File: config.mk
export PLATFORM = ihp-sg13g2
export DESIGN_NAME = mem_port_arbiter
export DESIGN_NICKNAME = d
export VERILOG_FILES = /design/src/rtl/mem_port_arbiter.sv
export SDC_FILE = /design/constraint.sdc
export NUM_CORES = 1
export LEC_CHECK = 0
export ABC_AREA = 1
export BUFFER_PORTS_ARGS = -buffer_cell sg13g2_buf_1
export CORE_ASPECT_RATIO = 0.9
export CORE_MARGIN = 17
export CORE_UTILIZATION = 31
export CTS_BUF_LIST = sg13g2_buf_4 sg13g2_buf_8
export DETAILED_ROUTE_END_ITERATION = 16
export PLACE_DENSITY = 0.84
export SLEW_MARGIN = 20
export SYNTH_ARGS = -nofsm -noshare
export SYNTH_HDL_FRONTEND = slang
export SYNTH_SLANG_ARGS = --single-unit
File: constraint.sdc
create_clock -name clk -period 1.3 [get_ports clk]
set_input_delay 0.13 -clock clk [delete_from_list [all_inputs] [get_ports clk]]
set_output_delay 0.13 -clock clk [all_outputs]
set_load 0.005 [all_outputs]
File: src/rtl/mem_port_arbiter.sv
// Shares one single-port memory between instruction fetch and load/store.
// Data normally wins arbitration. A saturating wait counter hands priority to
// fetch after MAX_WAIT lost cycles. Read IDs are queued in order, and each
// response is steered back to the requester that issued the read.
module mem_port_arbiter #(
  parameter int AW          = 32,
  parameter int DW          = 32,
  parameter int OUTSTANDING = 2,
  parameter int MAX_WAIT    = 4
) (
  input  logic            clk,
  input  logic            rst_n,
  input  logic            if_req,
  input  logic [AW-1:0]   if_addr,
  output logic            if_gnt,
  output logic            if_rvalid,
  output logic [DW-1:0]   if_rdata,
  input  logic            d_req,
  input  logic            d_we,
  input  logic [DW/8-1:0] d_wstrb,
  input  logic [AW-1:0]   d_addr,
  input  logic [DW-1:0]   d_wdata,
  output logic            d_gnt,
  output logic            d_rvalid,
  output logic [DW-1:0]   d_rdata,
  output logic            mem_req,
  output logic            mem_we,
  output logic [DW/8-1:0] mem_wstrb,
  output logic [AW-1:0]   mem_addr,
  output logic [DW-1:0]   mem_wdata,
  input  logic            mem_ready,
  input  logic            mem_rvalid,
  input  logic [DW-1:0]   mem_rdata,
  output logic            resp_err
);

  localparam int PW = (OUTSTANDING > 1) ? $clog2(OUTSTANDING) : 1;
  localparam int CW = $clog2(OUTSTANDING + 1);
  localparam int WW = $clog2(MAX_WAIT + 1);
  localparam logic [CW-1:0] FULL  = CW'(OUTSTANDING);
  localparam logic [WW-1:0] WMAX  = WW'(MAX_WAIT);
  localparam logic [PW-1:0] PLAST = PW'(OUTSTANDING - 1);

  // ID FIFO: 0 = fetch, 1 = data
  logic [OUTSTANDING-1:0] id_q, id_d;
  logic [PW-1:0]          rd_ptr_q, rd_ptr_d, wr_ptr_q, wr_ptr_d;
  logic [CW-1:0]          cnt_q, cnt_d;
  logic [WW-1:0]          wait_q, wait_d;
  logic                   err_q, err_d;

  logic pop, push, rd_ok, if_elig, d_elig, sel_if, sel_d, head;

  // Arbitration, memory-side mux, grants and response steering.
  // Everything is qualified by rst_n so that outputs are quiet while reset
  // is asserted, even if requesters are still driving.
  always_comb begin
    pop       = rst_n & mem_rvalid & (cnt_q != '0);
    // a pop in the same cycle frees a slot, so a read may push at full
    rd_ok     = (cnt_q != FULL) | pop;
    if_elig   = rst_n & if_req & rd_ok;
    d_elig    = rst_n & d_req & (d_we | rd_ok);
    sel_if    = if_elig & (~d_elig | (wait_q == WMAX));
    sel_d     = d_elig & ~sel_if;
    mem_req   = sel_if | sel_d;
    mem_we    = 1'b0;
    mem_wstrb = '0;
    mem_addr  = '0;
    mem_wdata = '0;
    if (sel_d) begin
      mem_we    = d_we;
      mem_wstrb = d_wstrb;
      mem_addr  = d_addr;
      mem_wdata = d_wdata;
    end else if (sel_if) begin
      mem_addr  = if_addr;
    end
    if_gnt    = sel_if & mem_ready;
    d_gnt     = sel_d & mem_ready;
    push      = if_gnt | (d_gnt & ~d_we);
    head      = id_q[rd_ptr_q];
    if_rvalid = pop & ~head;
    d_rvalid  = pop & head;
    if_rdata  = mem_rdata;
    d_rdata   = mem_rdata;
    resp_err  = err_q;
  end

  // Next state for the ID FIFO, the starvation counter and the sticky error.
  always_comb begin
    id_d     = id_q;
    rd_ptr_d = rd_ptr_q;
    wr_ptr_d = wr_ptr_q;
    cnt_d    = cnt_q + CW'(push) - CW'(pop);
    wait_d   = '0;
    // a response with nothing outstanding is dropped and flagged
    err_d    = err_q | (mem_rvalid & (cnt_q == '0));
    if (push) begin
      id_d[wr_ptr_q] = d_gnt;
      wr_ptr_d = (wr_ptr_q == PLAST) ? '0 : wr_ptr_q + PW'(1);
    end
    if (pop)
      rd_ptr_d = (rd_ptr_q == PLAST) ? '0 : rd_ptr_q + PW'(1);
    if (if_req & ~if_gnt)
      wait_d = (wait_q == WMAX) ? WMAX : wait_q + WW'(1);
  end

  // State registers.
  always_ff @(posedge clk or negedge rst_n) begin
    if (!rst_n) begin
      id_q     <= '0;
      rd_ptr_q <= '0;
      wr_ptr_q <= '0;
      cnt_q    <= '0;
      wait_q   <= '0;
      err_q    <= 1'b0;
    end else begin
      id_q     <= id_d;
      rd_ptr_q <= rd_ptr_d;
      wr_ptr_q <= wr_ptr_d;
      cnt_q    <= cnt_d;
      wait_q   <= wait_d;
      err_q    <= err_d;
    end
  end

endmodule

* Yosys cells after proc, flatten, opt, wreduce, memory -nomap -nowiden *
Cells that the tools add are included.

operators by class
  $add $sub $neg = 5
  multipliers = 0
  divide/modulo/power cells = 0
  $lt $le $gt $ge = 3
  eq/ne operators = 2
  shift operators = 0
  muxes and demuxes = 14
  bitwise logic cells = 26
  reductions and logical operators = 3

operators with widths
  kind                                                                           count
  32-bit 2-to-1 mux                                                              3
  1-bit bitwise AND                                                              15
  1-bit 2-to-1 mux                                                               6
  3-bit 2-to-1 mux                                                               2
  1-bit OR                                                                       6
  1-bit inverter                                                                 5
  1-bit by 2-bit less-than comparator with 1-bit output (second input constant)  2
  4-bit 2-to-1 mux                                                               1
  3-bit by 1-bit adder with 3-bit output (second input constant)                 1
  3-bit equality test (second input constant)                                    1
  1-bit adder (second input constant)                                            2
  2-bit by 1-bit adder with 2-bit output                                         1
  2-bit bitwise mux                                                              1
  2-bit logical NOT                                                              1
  2-bit inequality test (second input constant)                                  1
  2-bit nonzero test                                                             1
  2-bit by 1-bit subtractor with 2-bit output                                    1
  1-bit demux with 1-bit select                                                  1
  1-bit greater-or-equal comparator (second input constant)                      1
  1-bit logical AND                                                              1

word-level totals
  register bits = 10
  latch bits = 0
  RAM bits = 0
  ROM bits = 0
  memories = 0

* Depth between registers and ports, before layout *
Gate-level depths: netlist of run 1.

  depth after elaboration = 15
  gate-level depth with buffers = 11
  depth with buffers taken out = 11

* Worst setup path before layout of run 1 *
OpenSTA, ideal clock, no wires.

  path kind = flip-flop to output port
  from = register cnt_q[1]
  to = output mem_we
  arrival = 0.897 ns
  required time = 1.170 ns
  setup slack = 0.273 ns
  cell stages (with the launch flop) = 10
  path buffers = 2
  cells stage by stage = dfrbpq_1 -> inv_1 -> nor2_1 -> nand3_1 -> nand2_1 -> a21oi_2 -> inv_1 -> buf_2 -> buf_1 -> nor2_1

on the way
  cells in the longest elaborated chain, start to end = 11
  elaborated cells on any way between the ends = 13
  those cells by class = 1 x eq/ne; 1 x mux; 10 x bitwise; 1 x reduce/logical

ends and longest elaborated chain
  item                      line  text
  start: declaration        47    logic [CW-1:0] cnt_q, cnt_d;
  start signal: assignment  120   cnt_q <= cnt_d;
  2-bit nonzero test        57    pop = rst_n & mem_rvalid & (cnt_q != '0);
  1-bit bitwise AND         57
  1-bit OR (*)              59    rd_ok = (cnt_q != FULL) | pop;
  1-bit OR                  61    d_elig = rst_n & d_req & (d_we | rd_ok);
  1-bit bitwise AND         61
  1-bit inverter            62    sel_if = if_elig & (~d_elig | (wait_q == WMAX));
  1-bit OR                  62
  1-bit bitwise AND         62
  1-bit inverter            63    sel_d = d_elig & ~sel_if;
  1-bit bitwise AND (*)     63
  1-bit 2-to-1 mux (*)      69    if (sel_d) begin
  end: declaration          27    output logic mem_we,

Mark *: on every way between the ends. The rest lies on a longest branch, timed or not.

* Worst setup path in the final report of run 1 *
  from = register cnt_q[1]
  to = output mem_addr[10]

on the way
  cells in the longest elaborated chain, start to end = 11
  elaborated cells on any way between the ends = 14
  those cells by class = 1 x eq/ne; 2 x mux; 10 x bitwise; 1 x reduce/logical

ends and longest elaborated chain
  item                   line  text
  2-bit nonzero test     57
  1-bit bitwise AND      57
  1-bit OR (*)           59
  1-bit OR               61
  1-bit bitwise AND      61
  1-bit inverter         62
  1-bit OR               62
  1-bit bitwise AND      62
  1-bit inverter         63
  1-bit bitwise AND      63
  32-bit 2-to-1 mux (*)  69
  end: declaration       29    output logic [AW-1:0] mem_addr,

Marks and branches as above.

==> results of run 1 <==
through the flow:
stage,area [sq um],hold slack (ns),worst slack (ns),std cells
floorplan,2573,0.2270,0.2727,279
global placement,3533,0.2600,0.08847,410
detailed placement,3533,0.2600,-0.008597,410
CTS,3680,0.1622,-0.005312,417
global route,4137,0.1810,-0.07417,422
finish,4137,0.1696,-0.001026,422
state kept, by name, indices dropped and copies added, names as in the netlist:
| signal | count |
|---|---|
| cnt_q | 2 |
| id_q | 2 |
| rd_ptr_q | 1 |
| resp_err | 1 |
| wait_q | 3 |
| wr_ptr_q | 1 |
cell families (layout without fill, tap and decap cells):
logic type	after synthesis	after routing	synth area share, %
and+or+nand+nor	110	110	35.05
xor gates and xnor gates	3	3	1.693
buffers and inverters	118	261	30.25
AOI/OAI and AO/OA	38	38	13.96
DFF	10	10	19.04
per-layer routing:
metal   up-vias  routed length, microns  GRT usage [%]
Metal4        0                     225         0.1887
Metal2      982                    5375          19.84
Metal3       53                    5377          15.46
Metal5        -                       0              0
Metal1     1071                       -              -
area by class of cell:
type / count / area (sq um)
Fill cell: 491 / 3807
Timing Repair Buffer: 214 / 1963
Multi-Input combinational cell: 151 / 1392
Sequential cell: 10 / 491.7
Inverter: 44 / 246.8
Clock buffer: 3 / 43.55
timing repair:
| action | in CTS | in global routing |
|---|---|---|
| setup buffers | 4 | 6 |
| pin swaps | 4 | 8 |
| endpoints found under the setup margin | 61 | 74 |
| gates resized for setup | 18 | 91 |
worst register-to-register path: stages, from the launching register on:
cell	delay (ns)
dfrbpq_2	0.21
inv_4	0.03
nor2_2	0.08
nand3_1	0.12
nand3_1	0.08
buf_1	0.08
nand3_1	0.11
buf_1	0.11
nand2_2	0.08
nand2_1	0.09
o21ai_1	0.09
cells in the mapped netlist, types with 8 or more instances:
cell type / n / area [sq um]
inv_1: 44 / 239.5
nand2_1: 49 / 355.6
buf_1: 73 / 529.8
dfrbpq_1: 10 / 489.9
nor2b_1: 36 / 326.6
nand3_1: 8 / 72.58
o21ai_1: 35 / 317.5
nor2_1: 8 / 58.06
where the power goes:
| group | internal [uW] | total (uW) | switching, uW |
|---|---|---|---|
| combinational | 381 | 726 | 345 |
| sequential | 537 | 577 | 39.8 |
| clock | 84.5 | 147 | 62.7 |
| total | 1000 | 1450 | 448 |
final timing paths:
path                                     startpoint             endpoint  slack (ns)  depth (start not counted)
worst max-delay path             cnt_q[1]$_DFF_PN0_         mem_addr[10]      -0.001                          9
worst min-delay path                         if_req  wait_q[2]$_DFF_PN0_        0.17                          3
min in group asynchronous                     rst_n  wait_q[1]$_DFF_PN0_        0.34                          2
max in group asynchronous                     rst_n   cnt_q[1]$_DFF_PN0_        0.88                          2
worst min register to register  wait_q[0]$_DFF_PN0_  wait_q[0]$_DFF_PN0_        0.28                          1
worst max register to register   cnt_q[1]$_DFF_PN0_  id_q[1]$_DFFE_PN0P_        0.09                         10
==> impl_metrics.env, run 1 <==
export IMPL_hold_violations=0
export IMPL_p_total_uw=1450
export IMPL_finalCriticalPeriod_ns=1.301
export IMPL_cts_inserted_buffers=3
export IMPL_synth_main_ff_cell="dfrbpq_1"
export IMPL_drv_fanout=0
export IMPL_antenna_found_initial=0
export IMPL_hp_class="in2reg"
export IMPL_fin_util_pct=52.08
export IMPL_drc_errors=0
export IMPL_holdBufCountCts=0
export IMPL_post_synth_cell_area_avg_sq_um=9.222
export IMPL_fmaxAchievable_mhz=768.6
export IMPL_worstPathBufferInverterCount=4
export IMPL_final_common_cell="buf_1"
export IMPL_cts_tree="done"
export IMPL_final_cell_mix="buf_1 (159), nand2_1 (46), inv_1 (42)"
export IMPL_syn_area_sq_mm=0.002573
export IMPL_hpwl_microns=9164
export IMPL_max_cap_violations=0
export IMPL_crit_path_top_delay_cell="dfrbpq_2"
export IMPL_rsz0062_at_grt="true"
export IMPL_arrival_ns=1.17
export IMPL_violations="negative setup slack"
export IMPL_drt_iter0_markers=77
export IMPL_drt_total_wl_microns=10980
export IMPL_grt_usage_pct=8.717
export IMPL_p_leak_uw=0.2659
export IMPL_slew_headroom_pct=91.60
export IMPL_io_pins=278
export IMPL_worstPathRequired_ns=1.17
export IMPL_grt_pass1_vias=2125
export IMPL_gp_congestion=0.6311
export IMPL_taps=0
export IMPL_die_y_microns=120.4
export IMPL_cpPeakStageDelay_ns=0.21
export IMPL_grt_pass1_wl_microns=15130
export IMPL_drt_first_pass_iters=4
export IMPL_clock_sinks=10
export IMPL_p_per_area_mw_per_mm2=350.6
export IMPL_max_vdd_ir_drop_mv=5.687
export IMPL_ys_seq_area_share_pct=19.04
export IMPL_num_vias=2106
export IMPL_clock_latency_ns=0.17
export IMPL_finalSetupViolCount=1
export IMPL_fp_dieArea_sq_mm=0.01566
export IMPL_syn_nets=418
export IMPL_setup_worst_path_end_class="output port"
export IMPL_setup_worst_path_start_class="flip-flop"
export IMPL_portBuffers=181
export IMPL_rows=22
export IMPL_clock_root_buffer="buf_4"
export IMPL_path_cells="inv_4, nor2_2, nand3_1, nand3_1, nand2_1, buf_8, buf_4, o21ai_1, buf_2"
export IMPL_critical_path_top_delay_family="simple AND/OR/NAND/NOR gates"
export IMPL_areaGrowthSynthToFinish_pct=60.79
export IMPL_fin_ws_ns=-0.001026
export IMPL_ys_types=18
export IMPL_final_nets=563
export IMPL_worstMarginPinSlew_ns=0.2107
export IMPL_die_width_microns=130.0
export IMPL_synth_seq_cells=10
export IMPL_antenna_cells=0
export IMPL_yosysWarningCount=1
export IMPL_cpMostUsedCell="nand3_1"
export IMPL_cts_clk_slew_worst_paths_ns=0.04
export IMPL_initial_core_util_pct=32.39
export IMPL_synthCells=279
export IMPL_design_core_area_sq_mm=0.007943
export IMPL_ctsHtreeMaxLevel=1
export IMPL_status="finished, violations left"
export IMPL_grt_ovfl_total=0
export IMPL_drive_gt1_share_pct=21.09
export IMPL_clockBufferDepth=2
export IMPL_crit_path_max_fanout=8
export IMPL_final_setup_tns_ns=-0.001026
export IMPL_finClkSkew_ns=0.001017
export IMPL_period_share_pct=100.1
export IMPL_via_per_inst=4.991
export IMPL_final_antenna_net_count=0
export IMPL_maxSlewViolCount=0
export IMPL_grt_max_degree=9
export IMPL_wl_per_cell_microns=26.01
export IMPL_worstSetupPathType="reg2out"
Power figures use the tool's default switching activity.
==> run 2: changes to the inputs <==
SETUP_SLACK_MARGIN = 0.15   (was default)
==> run 2 against run 1 <==
Net effect: the flow now finishes without violations; count of clock-buffer cells in the layout unchanged; utilization grew 0.50 points; total power is 2.0% higher; combinational power rose by 3.0%; global-route usage grew 0.41 points; clock power about the same; critical endpoint is now mem_addr[1]; largest power group unchanged; hold slack worse by 0.00082 ns; wire length up 1.7%; clock skew decreased by 0.00051 ns; largest cell class unchanged; sequential power up 0.9%; highest routed layer unchanged; final area is 0.96% higher.
==> impl_metrics.env, run 2 (synthesized netlist as in run 1, its figures left out) <==
export IMPL_fmaxAchievable_mhz=769.3
export IMPL_final_antenna_net_count=0
export IMPL_crit_path_max_fanout=8
export IMPL_final_common_cell="buf_1"
export IMPL_grt_pass1_vias=2200
export IMPL_die_width_microns=130.0
export IMPL_fp_dieArea_sq_mm=0.01566
export IMPL_metal3_usage_pct=15.79
export IMPL_drive_gt1_share_pct=18.97
export IMPL_clock_root_buffer="buf_4"
export IMPL_hp_start="if_req"
export IMPL_setup_worst_path_start_class="flip-flop"
export IMPL_drt_total_wl_microns=11160
export IMPL_holdBufCountCts=0
export IMPL_max_vdd_ir_drop_mv=4.394
export IMPL_worstMarginPinSlew_ns=0.1786
export IMPL_cts_tree="done"
export IMPL_clock_latency_ns=0.17
export IMPL_drv_fanout=0
export IMPL_setup_worst_path_end_class="output port"
export IMPL_wl_per_cell_microns=26.14
export IMPL_p_leak_uw=0.2633
export IMPL_r2r_start="cnt_q[1]$_DFF_PN0_"
export IMPL_metal2_usage_pct=21.32
export IMPL_grt_ovfl_total=0
export IMPL_areaGrowthSynthToFinish_pct=62.34
export IMPL_period_share_pct=99.99
export IMPL_maxSlewViolCount=0
export IMPL_finalCriticalPeriod_ns=1.300
export IMPL_largest_reg_flops=3
export IMPL_antenna_found_initial=0
export IMPL_crit_path_start="cnt_q[1]$_DFF_PN0_"
export IMPL_initial_core_util_pct=32.39
export IMPL_arrival_ns=1.17
export IMPL_hold_violations=0
export IMPL_io_pins=278
export IMPL_drt_iter0_markers=86
export IMPL_design_core_area_sq_mm=0.007943
export IMPL_clock_sinks=10
export IMPL_worstPathRequired_ns=1.17
export IMPL_max_cap_violations=0
export IMPL_use_metal4_pct=0.1887
export IMPL_drt_first_pass_iters=5
export IMPL_p_per_area_mw_per_mm2=354.2
export IMPL_rsz0062_at_grt="true"
export IMPL_largest_registers="wait_q x3, cnt_q x2, id_q x2"
export IMPL_portBuffers=181
export IMPL_num_vias=2140
export IMPL_taps=0
export IMPL_antenna_cells=0
export IMPL_via_per_inst=5.012
export IMPL_hpwl_microns=9164
export IMPL_r2r_slack_ns=0.06
export IMPL_worstSetupPathType="reg2out"
export IMPL_cts_clk_slew_worst_paths_ns=0.04
export IMPL_rows=22
export IMPL_die_y_microns=120.4
export IMPL_final_cell_mix="buf_1 (166), nand2_1 (44), inv_1 (41)"
export IMPL_final_nets=568
export IMPL_grt_busiest_layer="Metal2"
export IMPL_status="complete, no violations"
export IMPL_cts_inserted_buffers=3
export IMPL_gp_congestion=0.6311
export IMPL_grt_usage_pct=9.122
export IMPL_hp_class="in2reg"
export IMPL_finClkSkew_ns=0.0005055
export IMPL_slew_headroom_pct=92.88
export IMPL_drc_errors=0
export IMPL_fin_util_pct=52.58
export IMPL_top_register="wait_q"
export IMPL_clockBufferDepth=2
export IMPL_finalSetupViolCount=0
export IMPL_ctsHtreeMaxLevel=1
export IMPL_holdWs_ns=0.1688
export IMPL_grt_pass1_wl_microns=15790
export IMPL_grt_max_degree=9
## run 2: cell types whose count changed in the layout (fill, tap and decap cells not counted), moves of 2 or more
cell / change
nor2_1: -2
nor2b_1: +12
nand2_2: +2
buf_1: +7
nand2_1: -2
buf_2: -4
buf_4: +2
nor2_2: +2
nor2b_2: -12
## run 2: final cells by class
cell class,instances,area (sq um)
Fill cell,486,3767
Timing Repair Buffer,219,2029
Inverter,44,248.6
Sequential cell,10,493.5
Multi-Input combinational cell,151,1363
Clock buffer,3,43.55
## run 2: per-stage QoR
step | cell area, sq um | setup TNS [ns] | worst slack, ns | total power (uW) | std cells
finish | 4177 | 0 | 0.0001350 | 1479 | 427
global placement | 3533 | 0 | 0.08847 | 1097 | 410
floorplan | 2573 | 0 | 0.2727 | 893.4 | 279
CTS | 4032 | 0 | 0.03216 | 1409 | 425
global route | 4177 | -1.191 | -0.05883 | 1576 | 427
detailed placement | 3533 | -0.008597 | -0.008597 | 1111 | 410
## run 2: path summary, 6_finish.rpt
check	end	cells after the start
hold reg to reg	resp_err$_DFF_PN0_	1
hold / removal	wait_q[2]$_DFF_PN0_	3
setup reg to reg	cnt_q[0]$_DFF_PN0_	13
min in group asynchronous	wait_q[1]$_DFF_PN0_	2
max in group asynchronous	id_q[0]$_DFFE_PN0P_	2
setup / recovery	mem_addr[1]	9
## run 2: power breakdown
part | total, uW | switching [uW] | internal [uW]
Clock | 149 | 64.0 | 84.6
Sequential | 582 | 42.5 | 540
Combinational | 748 | 357 | 391
## run 2: per-layer routing
metal / part of all wire, % / wire, microns
Metal2: 49 / 5511
Metal3: 48 / 5402
Metal4: 2.2 / 247
Metal5: 0 / 0
## run 2: critical path, cell delays in order (launching register included)
cell      delay [ns]
dfrbpq_2        0.21
inv_4           0.03
nor2_2          0.07
nand3_1         0.13
nand3_1         0.08
nand2_1         0.08
buf_8           0.10
buf_4           0.10
o21ai_1         0.11
buf_2           0.11
## run 2: repair_timing
action / in CTS / in global routing
pin swaps: 9 / 9
gates resized for setup: 75 / 28
endpoints found under the setup margin: 73 / 78
setup buffers: 12 / 2
==> run 3: changes to the inputs <==
CTS_BUF_LIST = sg13g2_buf_16   (was sg13g2_buf_4 sg13g2_buf_8)
==> run 3 against run 2 <==
Net effect: highest routed layer unchanged; sequential cell count is the same; hold slack improved by 0.051 ns; sequential share of layout area down 0.61 points; combinational power increased by 4.7%; critical path depth unchanged; via count fell by 0.93%; register-to-register slack gained 0.05 ns; non-clock buffer count is 4 higher; wire length up 0.82%; clock power grew to 2.9 times the previous value; final area is 5.9% higher; critical path type unchanged.
==> impl_metrics.env, run 3 (synthesized netlist as in run 1, its figures left out) <==
export IMPL_setup_worst_path_end_class="output port"
export IMPL_r2r_slack_ns=0.11
export IMPL_drt_first_pass_iters=4
export IMPL_num_vias=2120
export IMPL_final_nets=572
export IMPL_worstHoldEndpoint="wait_q[2]$_DFF_PN0_"
export IMPL_crit_path_max_fanout=8
export IMPL_hp_start="if_req"
export IMPL_hp_class="in2reg"
export IMPL_grt_ovfl_total=0
export IMPL_fp_dieArea_sq_mm=0.01566
export IMPL_drv_fanout=0
export IMPL_areaGrowthSynthToFinish_pct=71.86
export IMPL_finClkSkew_ns=0.001140
export IMPL_drc_errors=0
export IMPL_final_cell_mix="buf_1 (157), buf_2 (48), nand2_1 (45)"
export IMPL_p_per_area_mw_per_mm2=407.5
export IMPL_placed_cell_area_sq_mm=0.003533
export IMPL_ctsHtreeMaxLevel=1
export IMPL_status="complete, no violations"
export IMPL_grt_busiest_layer="Metal2"
export IMPL_max_vdd_ir_drop_mv=2.836
export IMPL_maxSlewViolCount=0
export IMPL_final_setup_tns_ns=0
export IMPL_arrival_ns=1.12
export IMPL_clock_root_buffer="buf_16"
export IMPL_whs_path_depth=3
export IMPL_final_common_cell="buf_1"
export IMPL_fmaxAchievable_mhz=802.6
export IMPL_gp_congestion=0.6311
export IMPL_metal2_usage_pct=20.97
export IMPL_worstMarginPinSlew_ns=0.1784
export IMPL_hpwl_microns=9164
export IMPL_grt_pass1_vias=2155
export IMPL_wl_per_cell_microns=26.11
export IMPL_die_y_microns=120.4
export IMPL_r2r_cells=13
export IMPL_dp_slack_ns=-0.008597
export IMPL_grt_usage_pct=8.965
export IMPL_grt_pass1_wl_microns=15570
export IMPL_cts_clk_slew_worst_paths_ns=0.02
export IMPL_drt_total_wl_microns=11250
export IMPL_die_width_microns=130.0
export IMPL_via_per_inst=4.919
export IMPL_antenna_cells=0
export IMPL_taps=0
export IMPL_portBuffers=181
export IMPL_rows=22
export IMPL_cts_tree="done"
export IMPL_setup_worst_path_start_class="flip-flop"
export IMPL_worstPathRequired_ns=1.17
export IMPL_r2r_start="cnt_q[1]$_DFF_PN0_"
export IMPL_hold_violations=0
export IMPL_clock_latency_ns=0.12
export IMPL_max_cap_violations=0
export IMPL_finalCriticalPeriod_ns=1.246
export IMPL_finalSetupViolCount=0
export IMPL_grt_max_degree=9
export IMPL_top_register="wait_q"
export IMPL_p_leak_uw=0.2594
export IMPL_drt_iter0_markers=90
export IMPL_worstSetupPathType="reg2out"
export IMPL_design_core_area_sq_mm=0.007943
export IMPL_slew_headroom_pct=92.88
export IMPL_largest_registers="wait_q x3, cnt_q x2, id_q x2"
export IMPL_rsz0062_at_grt="true"
export IMPL_antenna_found_initial=0
export IMPL_largest_reg_flops=3
export IMPL_final_cell_area_sq_mm=0.004422
export IMPL_timing_rr_end="id_q[0]$_DFFE_PN0P_"
export IMPL_cts_inserted_buffers=3
export IMPL_clockBufferDepth=2
export IMPL_period_share_pct=95.84
export IMPL_fin_ws_ns=0.05406
export IMPL_initial_core_util_pct=32.39
export IMPL_drive_gt1_share_pct=25.52
export IMPL_metal3_usage_pct=15.50
export IMPL_use_metal4_pct=0.1887
export IMPL_clock_sinks=10
export IMPL_io_pins=278
export IMPL_final_antenna_net_count=0
export IMPL_holdBufCountCts=0
-- run 3: cell count changes in the layout (fill, tap and decap cells not counted), moves of 4 or more --
cell     previous run  this run
nor2b_2             7        23
buf_2              35        48
nor2b_1            29        13
buf_16              5         9
buf_4               6         1
buf_1             166       157
-- run 3: cell type report --
class | instances | area, sq um
Timing Repair Buffer | 223 | 2121
Clock buffer | 3 | 136.1
Multi-Input combinational cell | 151 | 1417
Fill cell | 451 | 3522
Sequential cell | 10 | 495.3
Inverter | 44 | 252.2
-- run 3: metrics by stage --
stage	std cells	total power (uW)	util [%]	hold slack [ns]
after detailed placement	410	1111	44.47	0.2600
after CTS	423	1647	49.95	0.2105
after floorplan	279	893.4	-	0.2270
after global placement	410	1097	44.47	0.2600
after global routing	431	1897	55.66	0.2348
final	431	1802	55.66	0.2203
-- run 3: layer usage --
metal,vias to the layer above,routed length (microns)
Metal1,1089,-
Metal2,988,5714
Metal3,43,5358
Metal4,0,178
Metal5,-,0
-- run 3: timing repair --
action,4_1_cts,5_1_grt
resized for setup,48,84
endpoints found under the setup margin,73,77
endpoints found under the hold margin,0,0
setup buffers,10,8
pin swaps,8,9
-- run 3: worst max-delay path by stage --
stage,slack [ns],endpoint,from,cells after the start
global placement,0.09,mem_wdata[7],cnt_q[1]$_DFF_PN0_,10
floorplan,0.27,mem_we,cnt_q[1]$_DFF_PN0_,9
detailed placement,-0.009,mem_addr[25],rst_n,10
finish,0.05,mem_addr[1],cnt_q[1]$_DFF_PN0_,9
CTS,0.09,cnt_q[0]$_DFF_PN0_,cnt_q[1]$_DFF_PN0_,14
global route,-0.004,mem_addr[1],cnt_q[1]$_DFF_PN0_,9
-- run 3: where the power goes --
part / switching [uW] / total [uW] / internal [uW]
clock network: 95.7 / 431 / 335
registers: 45.1 / 588 / 543
logic: 363 / 783 / 420
total: 504 / 1800 / 1300
-- run 3: worst max-delay path, cell delays in order (launching register included) --
cell,delay [ns]
dfrbpq_2,0.19
inv_4,0.03
nor2_2,0.07
nand3_1,0.12
nand3_1,0.07
nand2_1,0.08
buf_8,0.10
buf_4,0.09
o21ai_1,0.12
buf_2,0.12
